`config.mk`:
```
export PLATFORM = asap7
export DESIGN_NAME = mvau_weight_stream
export DESIGN_NICKNAME = d
export VERILOG_FILES = /design/src/rtl/mvau_weight_stream.sv
export SDC_FILE = /design/constraint.sdc
export NUM_CORES = 1
export LEC_CHECK = 0
export BUFFER_PORTS_ARGS = -buffer_cell BUFx3_ASAP7_75t_R
export CAP_MARGIN = 0
export CORE_ASPECT_RATIO = 0.5
export CORE_MARGIN = 1
export CORE_UTILIZATION = 64
export CORNER = WC
export DETAILED_ROUTE_END_ITERATION = 6
export MAX_ROUTING_LAYER = M5
export PLACE_DENSITY = 0.93
export RECOVER_POWER = 100
export SLEW_MARGIN = 20
export SYNTH_ARGS = -nofsm -noshare
export SYNTH_HDL_FRONTEND = slang
export SYNTH_SLANG_ARGS = --single-unit
export TNS_END_PERCENT = 100
```
`constraint.sdc`:
```
# times in ps, capacitances in fF
create_clock -name aclk -period 880 [get_ports aclk]
set_clock_uncertainty 20 [all_clocks]
set_input_delay 44 -clock aclk [delete_from_list [all_inputs] [get_ports aclk]]
set_output_delay 44 -clock aclk [all_outputs]
set_load 2 [all_outputs]
```
`src/rtl/mvau_weight_stream.sv`:
```
// Per-PE weight banks streamed in lockstep to the MVAU compute stage.
// A sequencer issues registered reads into a 2-entry output buffer; a host port reloads words live.
module mvau_weight_stream #(
    parameter int SIMD         = 2,
    parameter int PE           = 2,
    parameter int TW           = 1,
    parameter int WMEM_DEPTH   = 4,
    parameter int WMEM_ADDR_BW = 2,
    parameter     INIT_FILE    = "",
    localparam int PE_BW       = (PE > 1) ? $clog2(PE) : 1,
    localparam int WW          = SIMD * TW
) (
    input  logic                    aclk,
    input  logic                    aresetn,
    input  logic                    rewind,
    input  logic                    wr_en,
    input  logic [PE_BW-1:0]        wr_pe,
    input  logic [WMEM_ADDR_BW-1:0] wr_addr,
    input  logic [WW-1:0]           wr_data,
    output logic [PE*WW-1:0]        wmem_out,
    output logic [WMEM_ADDR_BW-1:0] wmem_addr_out,
    output logic                    wmem_last,
    output logic                    wmem_valid,
    input  logic                    wmem_ready
);

    localparam logic [WMEM_ADDR_BW-1:0] LAST_ADDR = WMEM_ADDR_BW'(WMEM_DEPTH - 1);

    logic [WMEM_ADDR_BW-1:0] rd_addr_q, rd_addr_d;
    logic [WMEM_ADDR_BW-1:0] inflight_addr_q;
    logic                    inflight_q;
    logic [1:0]              occ_q, occ_d;
    logic [PE*WW-1:0]        buf_data_q [2];
    logic [PE*WW-1:0]        buf_data_d [2];
    logic [WMEM_ADDR_BW-1:0] buf_addr_q [2];
    logic [WMEM_ADDR_BW-1:0] buf_addr_d [2];
    logic [PE*WW-1:0]        rd_data;
    logic                    pop;
    logic                    issue;
    logic                    slot;
    logic [2:0]              pending;

    assign pop = (occ_q != 2'd0) && wmem_ready;

    // Counting the slot freed by this cycle's pop keeps a steady stream at one word per cycle.
    assign pending = 3'(occ_q) + 3'(inflight_q) - 3'(pop);
    assign issue   = !rewind && (pending < 3'd2);

    // Banks carry no reset: contents survive aresetn, and writes still land while it is held.
    for (genvar gi = 0; gi < PE; gi++) begin : g_bank
        logic [WW-1:0] mem [WMEM_DEPTH];
        logic [WW-1:0] rd_q;

        always_ff @(posedge aclk) begin
            if (wr_en && (wr_pe == PE_BW'(gi))) begin
                mem[wr_addr] <= wr_data;
            end
            if (issue) begin
                rd_q <= mem[rd_addr_q];
            end
        end

        assign rd_data[gi*WW +: WW] = rd_q;
    end

    always_comb begin
        rd_addr_d = rd_addr_q;
        if (issue) begin
            rd_addr_d = (rd_addr_q == LAST_ADDR) ? '0 : rd_addr_q + 1'b1;
        end
    end

    always_comb begin
        buf_data_d = buf_data_q;
        buf_addr_d = buf_addr_q;
        slot       = (occ_q == 2'd2) || ((occ_q == 2'd1) && !pop);
        if (pop) begin
            buf_data_d[0] = buf_data_q[1];
            buf_addr_d[0] = buf_addr_q[1];
        end
        if (inflight_q) begin
            buf_data_d[slot] = rd_data;
            buf_addr_d[slot] = inflight_addr_q;
        end
        occ_d = occ_q + {1'b0, inflight_q} - {1'b0, pop};
    end

    always_ff @(posedge aclk or negedge aresetn) begin
        if (!aresetn) begin
            rd_addr_q       <= '0;
            inflight_q      <= 1'b0;
            inflight_addr_q <= '0;
            occ_q           <= 2'd0;
            for (int i = 0; i < 2; i++) begin
                buf_data_q[i] <= '0;
                buf_addr_q[i] <= '0;
            end
        end else if (rewind) begin
            rd_addr_q  <= '0;
            inflight_q <= 1'b0;
            occ_q      <= 2'd0;
        end else begin
            rd_addr_q       <= rd_addr_d;
            inflight_q      <= issue;
            inflight_addr_q <= rd_addr_q;
            occ_q           <= occ_d;
            buf_data_q      <= buf_data_d;
            buf_addr_q      <= buf_addr_d;
        end
    end

    assign wmem_out      = buf_data_q[0];
    assign wmem_addr_out = buf_addr_q[0];
    assign wmem_last     = (buf_addr_q[0] == LAST_ADDR);
    assign wmem_valid    = (occ_q != 2'd0);

endmodule
```
After elaboration in Yosys (flattened, before gate mapping):

Memories as Yosys holds them, arrays and structs flattened. A register that Yosys moved wholly into a read port is not among the register bits.
Index checks and enable logic that the tools add are counted.

* register bits after elaboration: 19
* bits in writable memories: 16
* word-level logic and storage cells: 56
* memories kept: 2

Memory list
* g_bank[0].mem: words 4, width 2, rd ports 1, clocked after memory_dff 1, write ports 1, line 51 `logic [WW-1:0] mem [WMEM_DEPTH];`
* g_bank[1].mem: words 4, width 2, rd ports 1, clocked after memory_dff 1, write ports 1, line 51

* $add $sub $neg: 5
* bitwise operators: 3
* reductions and logical operators: 12
* eq/ne operators: 4
* muxes and demuxes: 19
* $lt $le $gt $ge: 3

Operators with widths (count)
* $mux 2: 6
* $mux 4: 3
* $bwmux 8: 1
* $mux 8: 1
* $eq 2x2->1 const B: 3
* $logic_and 1x1->1: 6
* $mux 1: 5
* $bwmux 4: 1
* $demux 4 s1: 1
* $reduce_bool 2->1: 2
* $add 2x1->3: 1
* $lt 3x2->1 const B: 1
* $sub 3x1->3: 1
* $add 2x1->2: 1
* $add 2x1->2 const B: 1
* $demux 2 s1: 1
* $eq 2x1->1 const B: 1
* $ge 2x2->1 const B: 1
* $logic_not 1->1: 2
* $lt 2x1->1 const B: 1
* $not 1->1: 2
* $not 1->2: 1
* $reduce_and 2->1: 1
* $sub 2x1->2: 1
* $logic_or 1x1->1: 1

Longest topological paths before layout:

Gate-level depths: netlist (run 1).

* depth in word-level cells: 12
* depth in mapped cells: 6
* gate-level depth less buffers: 4

Worst setup path after synthesis (run 1):

OpenSTA, ideal clock, no wires.

* path type: reg-to-reg
* start point: register occ_q[0]
* end point: register rd_addr_q[1]
* path slack: 526.8 ps
* arrival: 297.7 ps
* path buffers: 1
* stages on the path, launching flop included: 6
* required time: 824.5 ps
* path through: DFFASRHQNx1 BUFx6f OA21x2 OAI22x1 OR3x1 AND3x1

* word-level cells in the longest chain between the ends: 6
* elaborated cells on any way between the ends: 7
* those cells by class: add/sub (2); order compare (1); reduce/logical (4)

RTL lines
* from (decl): line 32 `logic [1:0] occ_q, occ_d;`
* from (signal assigned): line 93 `occ_q <= 2'd0;`
* from (signal assigned): line 101 `occ_q <= 2'd0;`
* from (signal assigned): line 106 `occ_q <= occ_d;`
* parallel branches: the longest is 2 deep, another holds $add 2x1->3
* $sub 3x1->3 (*): line 46 `assign pending = 3'(occ_q) + 3'(inflight_q) - 3'(pop);`
* $lt 3x2->1 (*): line 47 `assign issue = !rewind && (pending < 3'd2);`
* $logic_and 1x1->1 (*): line 47
* $reduce_bool 2->1 (no line) (*)
* to (signal assigned): line 103 `rd_addr_q <= rd_addr_d;`
* to (decl): line 29 `logic [WMEM_ADDR_BW-1:0] rd_addr_q, rd_addr_d;`

Every way passes the cells marked *.
A chain may end at the register's enable or synchronous reset.

==> impl_metrics.py, run 1 <==
metrics = {
    "power": {
        "swShare_pct": 29.45,
        "intPower_uw": 92.65,
        "power_frac_seq_pct": 50.7,
        "leakagePower_uw": 0.3216,
        "power_density_nw_per_um2": 4077,
        "switching_power_uw": 38.81,
        "p_clk_share_pct": 23.0,
        "comb_power_share_pct": 26.3,
        "ir_drop_uv": 1554,
    },
    "synthesis": {
        "yosys_warnings": 1,
        "synth_adder_area_share_pct": 0,
        "yosysMostFrequentCell": "INVx1",
        "yosys-top-cells-area": "DFFASRHQNx1, DFFHQNx1, NAND2x1",
        "synth_xor_area_share_pct": 1.132,
        "synth.distinct_cells": 30,
        "synth_comb_area_leader": "compound AO/OA/AOI/OAI gates",
        "synthTopCellsByCount": "INVx1, NAND2x1, DFFHQNx1",
        "syn_inst": 198,
        "yosysSeqAreaShare_pct": 46.01,
        "synth.avg_cell_area_um2": 0.1431,
        "synth_top_area_share_pct": 25.42,
        "async_flop_share_pct": 48.72,
        "synth.largest_area_cell": "DFFASRHQNx1",
        "synth-seq-cells": 39,
        "netlist_area_um2": 28.33,
        "synth-simple-area-share_pct": 21.72,
        "ys.flop_type": "DFFHQNx1",
        "synth_compound_area_share_pct": 23.11,
    },
    "routing": {
        "detail-route-antenna-nets": 0,
        "drt-m2-wl_um": 178,
        "drt_first_pass_iters": 4,
        "m3_length_um": 226,
        "vias_per_cell": 6.525,
        "via_count": 1801,
        "wl_per_cell_um": 1.612,
        "wl_um": 445,
        "wl_m4_um": 27,
        "route.detailed.drc": 0,
        "drt_iter0_markers": 29,
    },
    "final_layout": {
        "num-fill-cells": 218,
        "fin_cells": 276,
        "layout-drive-gt1-share_pct": 39.26,
        "nNetsFinal": 251,
        "syn2layout_area_growth_pct": 14.10,
        "diodes": 0,
    },
    "global_route": {
        "grtUsageTotal_pct": 10.01,
        "grt_max_degree": 21,
        "grt_pass1_wl_um": 743,
        "grt_pass1_vias": 1619,
        "overflow": 0,
    },
    "critical_path": {
        "crit_start": "rd_addr_q[0]",
        "critPathRequiredTime_ps": 942,
        "reg2regPathDepth": 6,
        "crit_path_max_incr_delay_ps": 143,
        "cp-start-kind": "flip-flop",
        "rr_endpoint": "g_bank[1].rd_q[0]",
        "crit_slowest_cell": "DFFASRHQNx1",
        "cp.arrival_ps": 515,
        "worstPathCellList": "BUFx2 > BUFx2 > NAND2x1 > OA211x2 > OR4x2 > OA21x2",
        "r2r-start": "rd_addr_q[0]",
        "crit_type": "flip-flop to flip-flop",
        "cpLargestDelayFamily": "flip-flops",
        "worst-r2r-setup-slack_ps": 427,
        "path_buf_inv": 2,
        "cp_max_fo": 8,
        "endpoint_kind": "flip-flop",
        "crit_top_cell": "BUFx2",
        "crit_cells": 6,
    },
    "sta": {
        "period_share_pct": 51.46,
        "max_slew.worst_pin.slew_ps": 142.0,
        "max_freq_mhz": 2208,
        "final_hold_viol_count": 0,
        "setup_violations": 0,
        "slew_headroom_pct": 55.62,
        "fin_crit_ps": 452.8,
        "rsz0062_at_grt": "no",
        "maxSlewViolCount": 0,
        "fin_setup_tns_ps": 0,
    },
    "job": {
        "cap_violations": 0,
    },
    "floorplanning": {
        "die_h_um": 6.704,
        "ios": 18,
        "row_count": 17,
        "fp.dieW_um": 11.41,
        "core_area_um2": 42.88,
        "dieArea_um2": 76.48,
        "initial_core_util_pct": 66.07,
    },
    "min_path": {
        "whs_endpoint": "g_bank[1].mem[2][0]",
        "hp-start": "wr_en",
        "holdPathStages": 3,
        "hold_path_class": "input pin to flip-flop",
    },
    "placed_design": {
        "dp.cells": 255,
        "place_congestion": 0.5839,
        "dp_hpwl_um": 331.9,
        "port_buffers": 17,
    },
    "outcome": {
        "status": "completed",
    },
    "clock_network": {
        "clk_latency_ps": 84,
        "clk_pin_slew_worst_paths_ps": 58,
        "cts-htree-levels": 2,
        "cts_root_buffer": "BUFx2",
        "cts.path.max_buffers": 2,
        "cts_made_buffers": 5,
        "cts_tree": "built",
        "clock-sinks": 39,
        "cts_resized": 0,
    },
}
-- kinds of logic (layout without fill, tap and decap cells) --
kind of cell              count (synthesis)  count (layout)
AOI/OAI and AO/OA                        55              55
DFF                                      39              39
and+or+nand+nor                          64              64
other                                     1              19
xor gates and xnor gates                  2               2
buffers and inverters                    37              63
-- area by class of cell --
type,instances,area [um^2],area share [%]
clock buffer,8,1.035,3.203
inverter,25,1.108,3.428
multi-input combinational,121,13.02,40.28
sequential,39,13.03,40.32
tap,34,0.9914,3.067
tie,19,0.8311,2.571
timing repair buffer,30,2.304,7.127
-- worst reg2reg max path: cells and delay by family (launching register included) --
family	cells	stage delay [ps]
flops	1	143
simple gates	2	89
buf+inv	2	119
compound gates	2	83
-- per-layer routing --
metal	vias to the layer above	track usage, %	part of all wire [%]
M1	731	-	-
M2	989	16.57	40
M3	69	15.76	51
M4	12	2.259	6.1
M5	0	3.011	2.7
M6	0	-	0
M7	-	-	0
-- per-stage QoR --
step	hold slack, ps	instance area, um^2	setup WS (ps)	power, uW	utilization, %
after detailed placement	36.58	30.47	468.6	103.0	71.06
after global placement	36.01	30.47	481.3	101.6	71.06
after global routing	0.2237	32.32	415.6	135.7	75.38
final	2.974	32.32	427.2	131.8	75.38
after CTS	0.3302	32.02	461.8	132.4	74.67
after floorplan	-4.248	29.12	526.8	96.78	-
-- flip-flops by register name, summed over array words and instances (netlist names) --
signal and count:
inflight_q 1, buf_data_q 4, buf_addr_q 2, g_bank.rd_q 4, wmem_out 4, occ_q 2, g_bank.mem 16, wmem_addr_out 2
inflight_addr_q 2, rd_addr_q 2
-- power groups by stage --
stage / sequential (uW) / clock, uW / combinational (uW)
2_1_floorplan: 65.7 / 0 / 31.1
3_3_place_gp: 68.5 / 0 / 33.1
3_5_place_dp: 68.9 / 0 / 34.1
4_1_cts: 67.4 / 30.4 / 34.6
5_1_grt: 67.5 / 31.7 / 36.5
6_report: 66.8 / 30.3 / 34.7
-- placed cells by master, fill, tap and decap left out, drive strengths merged, types with 6 or more instances in the layout --
cell	instances
TIEHI	19
NAND2	24
AND2	12
OA21	19
AOI21	7
OA211	14
OR4	8
AOI221	6
DFFASRHQN	19
NOR2	10
DFFHQN	20
INV	25
BUF	38
-- worst max-delay path by stage --
stage                              endpoint
after CTS                 g_bank[1].rd_q[0]
after global routing      g_bank[1].rd_q[0]
final                     g_bank[1].rd_q[0]
after global placement    g_bank[1].rd_q[0]
after detailed placement  g_bank[1].rd_q[0]
after floorplan                rd_addr_q[1]
-- repair_timing --
| action | in CTS | in global routing |
|---|---|---|
| setup buffers | 0 | 0 |
| hold buffers | 7 | 4 |
| endpoints found under the hold margin | 40 | 11 |
(Power assumes the default switching activity.)
==> inputs of run 2 (changes only) <==
- CORE_UTILIZATION: 64 -> 59
- PLACE_DENSITY: 0.93 -> 0.88
- clock period: 880 -> 430 ps (I/O delays scaled with it)
==> impl_metrics.py, run 2 (synthesis results as in run 1) <==
metrics = {
    "outcome": {
        "status": "completed",
    },
    "sta": {
        "setup_ws_ps": 36.26,
        "final_hold_viol_count": 0,
        "rsz0062_at_grt": "no",
        "fin_crit_ps": 393.7,
        "fin_setup_tns_ps": 0,
        "period_share_pct": 91.57,
        "max_slew.worst_pin.slew_ps": 130.8,
        "setup_violations": 0,
        "maxSlewViolCount": 0,
        "slew_headroom_pct": 59.12,
        "max_freq_mhz": 2540,
    },
    "floorplanning": {
        "row_count": 17,
        "dieArea_um2": 81.41,
        "initial_core_util_pct": 63.50,
        "die_h_um": 6.900,
        "core_area_um2": 44.61,
        "ios": 18,
        "fp.dieW_um": 11.80,
    },
    "critical_path": {
        "cpLargestDelayFamily": "flip-flops",
        "critPathRequiredTime_ps": 462,
        "crit_path_max_incr_delay_ps": 143,
        "cp.arrival_ps": 426,
        "crit_type": "flip-flop to flip-flop",
        "path_buf_inv": 0,
        "cp_max_fo": 9,
        "endpoint_kind": "flip-flop",
        "worstPathCellList": "AND2x2 > OAI22x1 > XOR2x2 > AND2x4",
        "crit_slowest_cell": "DFFASRHQNx1",
        "cp-start-kind": "flip-flop",
    },
    "routing": {
        "wl_um": 449,
        "m3_length_um": 233,
        "drt-m2-wl_um": 170,
        "drt_iter0_markers": 28,
        "drt_first_pass_iters": 3,
        "vias_per_cell": 6.496,
        "route.detailed.drc": 0,
        "wl_m4_um": 39,
        "wl_per_cell_um": 1.592,
        "via_count": 1832,
        "detail-route-antenna-nets": 0,
    },
    "clock_network": {
        "clock-sinks": 39,
        "cts.path.max_buffers": 2,
        "cts_root_buffer": "BUFx2",
        "cts_tree": "built",
        "cts_made_buffers": 5,
        "clk_pin_slew_worst_paths_ps": 53,
        "cts-htree-levels": 2,
        "clk_latency_ps": 78,
    },
    "final_layout": {
        "fin_util_pct": 72.68,
        "final_cell_mix": "BUFx2, INVx1, NAND2x1",
        "largest_register": "g_bank.mem",
        "nNetsFinal": 257,
        "fin_cells": 282,
        "syn2layout_area_growth_pct": 14.46,
        "largest_reg_flops": 16,
        "final_common_cell": "BUFx2",
        "layout-drive-gt1-share_pct": 40.32,
        "diodes": 0,
    },
    "power": {
        "p_total_uw": 253.8,
        "intPower_uw": 176.3,
        "leakagePower_uw": 0.3209,
        "power_frac_seq_pct": 53.3,
        "switching_power_uw": 77.19,
        "ir_drop_uv": 2885,
        "comb_power_share_pct": 28.5,
        "swShare_pct": 30.41,
        "power_density_nw_per_um2": 7828,
        "p_clk_share_pct": 18.2,
    },
    "min_path": {
        "hold_path_class": "input pin to flip-flop",
    },
    "placed_design": {
        "dp_hpwl_um": 328.5,
        "place_congestion": 0.5836,
        "dp.cells": 257,
        "port_buffers": 17,
        "detailedPlace.worstSlack_ps": 41.16,
    },
    "job": {
        "cap_violations": 0,
    },
    "global_route": {
        "overflow": 0,
        "grt_pass1_vias": 1735,
        "grtUsageTotal_pct": 9.565,
        "grt_pass1_wl_um": 782,
        "grt_max_degree": 21,
    },
}
==> run 2: changes by cell type in the layout (fill, tap and decap cells not counted), sizes merged <==
cell | before | now
INV | 25 | 26
BUF | 38 | 43
==> run 2: worst register-to-register path, delay by kind of cell, from the launching register on <==
kind / cells / stage delay, ps
simple gates: 2 / 86
xor+xnor: 1 / 57
flops: 1 / 143
compound gates: 1 / 65
==> run 2: final timing paths <==
path                               startpoint  slack, ps       endpoint  cells after the start
max in group asynchronous             aresetn        323    wmem_out[0]                      5
worst max register to register       occ_q[0]         36   rd_addr_q[0]                      4
min in group asynchronous             aresetn         25   rd_addr_q[1]                      5
worst min-delay path                   rewind         10     inflight_q                      4
worst min register to register  buf_data_q[2]         62  buf_data_q[2]                      1
worst max-delay path                 occ_q[0]         36   rd_addr_q[0]                      4
==> run 2: stage by stage <==
step	area, um^2	hold slack (ps)
global route	32.43	4.743
CTS	32.59	7.723
finish	32.43	10.11
detailed placement	30.63	14.06
global placement	30.63	14.04
floorplan	29.12	-26.75
==> run 2: area by class of cell <==
class                   instances  area (um^2)
repair buffers                 36        2.726
tie cells                      19       0.8311
clock inverters                 1      0.04374
flip-flops and latches         39        13.03
clock buffers                   7       0.6707
inverters                      25        1.108
well taps                      34       0.9914
multi-input cells             121        13.02
fillers                       238        12.19
==> run 2: routing by layer <==
layer,vias up,GRT usage (%),part of all wire (%)
M1,743,-,-
M2,1002,16.09,38
M3,79,14.95,52
M4,8,3.092,8.7
M5,0,1.651,1.3
M6,0,-,0
M7,-,-,0
==> run 2: power groups by stage <==
stage                     Sequential, uW  Combinational [uW]  Clock [uW]
after detailed placement             138                72.7           0
after global routing                 137                76.8        49.3
after global placement               137                70.9           0
after CTS                            135                75.2        46.4
final                                135                72.4        46.3
after floorplan                      134                63.4           0
==> run 2: what timing repair did <==
| action | CTS | global route |
|---|---|---|
| resized for setup | 0 | 0 |
| hold buffers | 17 | 0 |
| setup buffers | 0 | 0 |
| endpoints found under the hold margin | 46 | 0 |
==> inputs of run 3 (changes only) <==
- PLACE_DENSITY: 0.88 -> unset
- PLACE_DENSITY_LB_ADDON: unset -> 0.1
==> impl_metrics.py, run 3 (synthesis results as in run 1) <==
metrics = {
    "sta": {
        "maxSlewViolCount": 0,
        "slew_headroom_pct": 58.31,
        "period_share_pct": 93.38,
        "setup_violations": 0,
        "max_freq_mhz": 2491,
        "rsz0062_at_grt": "no",
        "fin_crit_ps": 401.5,
        "max_slew.worst_pin.slew_ps": 133.4,
        "fin_setup_tns_ps": 0,
        "final_hold_viol_count": 0,
    },
    "placed_design": {
        "dp_hpwl_um": 319.4,
        "place_congestion": 0.5959,
        "placed_area_um2": 30.63,
        "port_buffers": 17,
    },
    "clock_network": {
        "cts_setup_buffers": 0,
        "clk_pin_slew_worst_paths_ps": 53,
        "cts_root_buffer": "BUFx2",
        "clock-sinks": 39,
        "cts.path.max_buffers": 2,
        "cts_tree": "built",
        "cts_made_buffers": 5,
        "clk_latency_ps": 77,
        "cts-htree-levels": 2,
        "postCtsHoldBufs": 17,
        "cts_resized": 0,
    },
    "final_layout": {
        "postLayoutCellArea_um2": 32.27,
        "largest_register": "g_bank.mem",
        "largest_reg_flops": 16,
        "num-fill-cells": 232,
        "fin_util_pct": 72.32,
        "diodes": 0,
        "final_common_cell": "BUFx2",
        "nNetsFinal": 257,
        "final_cell_mix": "BUFx2, INVx1, NAND2x1",
        "syn2layout_area_growth_pct": 13.90,
        "layout-drive-gt1-share_pct": 40.32,
    },
    "critical_path": {
        "worstPathCellList": "AND2x2 > OAI22x1 > XOR2x2 > AND2x4",
        "endpoint_kind": "flip-flop",
        "crit_slowest_cell": "DFFASRHQNx1",
        "cp-start-kind": "flip-flop",
        "crit_path_max_incr_delay_ps": 145,
        "reg2regPathDepth": 4,
        "cp_max_fo": 9,
        "critPathRequiredTime_ps": 461,
        "crit_type": "flip-flop to flip-flop",
        "cp.arrival_ps": 432,
    },
    "power": {
        "leakagePower_uw": 0.3161,
        "power_density_nw_per_um2": 7609,
        "ir_drop_uv": 3333,
    },
    "floorplanning": {
        "initial_core_util_pct": 63.50,
        "ios": 18,
        "row_count": 17,
        "fp.dieW_um": 11.80,
        "core_area_um2": 44.61,
        "die_h_um": 6.900,
        "dieArea_um2": 81.41,
    },
    "global_route": {
        "overflow": 0,
        "grt_pass1_wl_um": 774,
        "grt_pass1_vias": 1767,
        "grt_max_degree": 21,
        "grtUsageTotal_pct": 9.364,
    },
    "routing": {
        "drt_iter0_markers": 30,
        "vias_per_cell": 6.518,
        "drt_first_pass_iters": 4,
        "via_count": 1838,
        "route.detailed.drc": 0,
        "detail-route-antenna-nets": 0,
        "wl_um": 442,
        "wl_per_cell_um": 1.567,
    },
    "outcome": {
        "status": "completed",
    },
    "min_path": {
        "hold_path_class": "input pin to flip-flop",
        "holdPathStages": 4,
    },
    "job": {
        "cap_violations": 0,
    },
}
run 3: area by class of cell:
type / count / area [um^2] / share of cell area [%]
sequential: 39 / 13.03 / 40.40
multi-input combinational: 121 / 13.02 / 40.35
timing repair buffer: 36 / 2.726 / 8.450
inverter: 25 / 1.108 / 3.434
tap: 34 / 0.9914 / 3.073
tie: 19 / 0.8311 / 2.576
clock buffer: 7 / 0.5103 / 1.582
clock inverter: 1 / 0.04374 / 0.1356
run 3: worst paths after layout:
kind	start	end	slack [ps]
worst min register to register	buf_data_q[2]	buf_data_q[2]	62
worst min-delay path	wmem_ready	wmem_out[2]	13
min in group asynchronous	aresetn	inflight_addr_q[1]	22
worst max-delay path	occ_q[0]	rd_addr_q[0]	28
max in group asynchronous	aresetn	buf_addr_q[1]	322
worst max register to register	occ_q[0]	rd_addr_q[0]	28
run 3: critical path, delay by kind of cell, from the launching register on:
family | cells | cell delay, ps
and+or+nand+nor | 2 | 86
AOI/OAI and AO/OA | 1 | 66
DFF | 1 | 145
xor gates and xnor gates | 1 | 56
run 3: metrics by stage:
stage | worst slack (ps) | std cells | power, uW | hold slack (ps)
after CTS | 27.61 | 282 | 249.3 | 9.860
after global routing | 19.13 | 282 | 254.1 | 13.34
after detailed placement | 36.22 | 257 | 210.7 | 15.08
after global placement | 46.69 | 257 | 209.0 | 14.61
after floorplan | 76.82 | 216 | 197.8 | -26.75
final | 28.49 | 282 | 245.5 | 12.62
run 3: power by group:
group | leakage [uW] | switching, uW | internal (uW)
sequential | 0.114 | 19.0 | 116
clock | 0.00695 | 25.3 | 13.2
combinational | 0.195 | 31.9 | 40.0
run 3: layer usage:
layer  global-route usage [%]  up-vias  wire (um)
M1                          -      743          -
M2                      16.27     1015        181
M3                      14.41       72        217
M4                      2.993        8         35
M5                      1.342        0          7
M6                          -        0          0
M7                          -        -          0
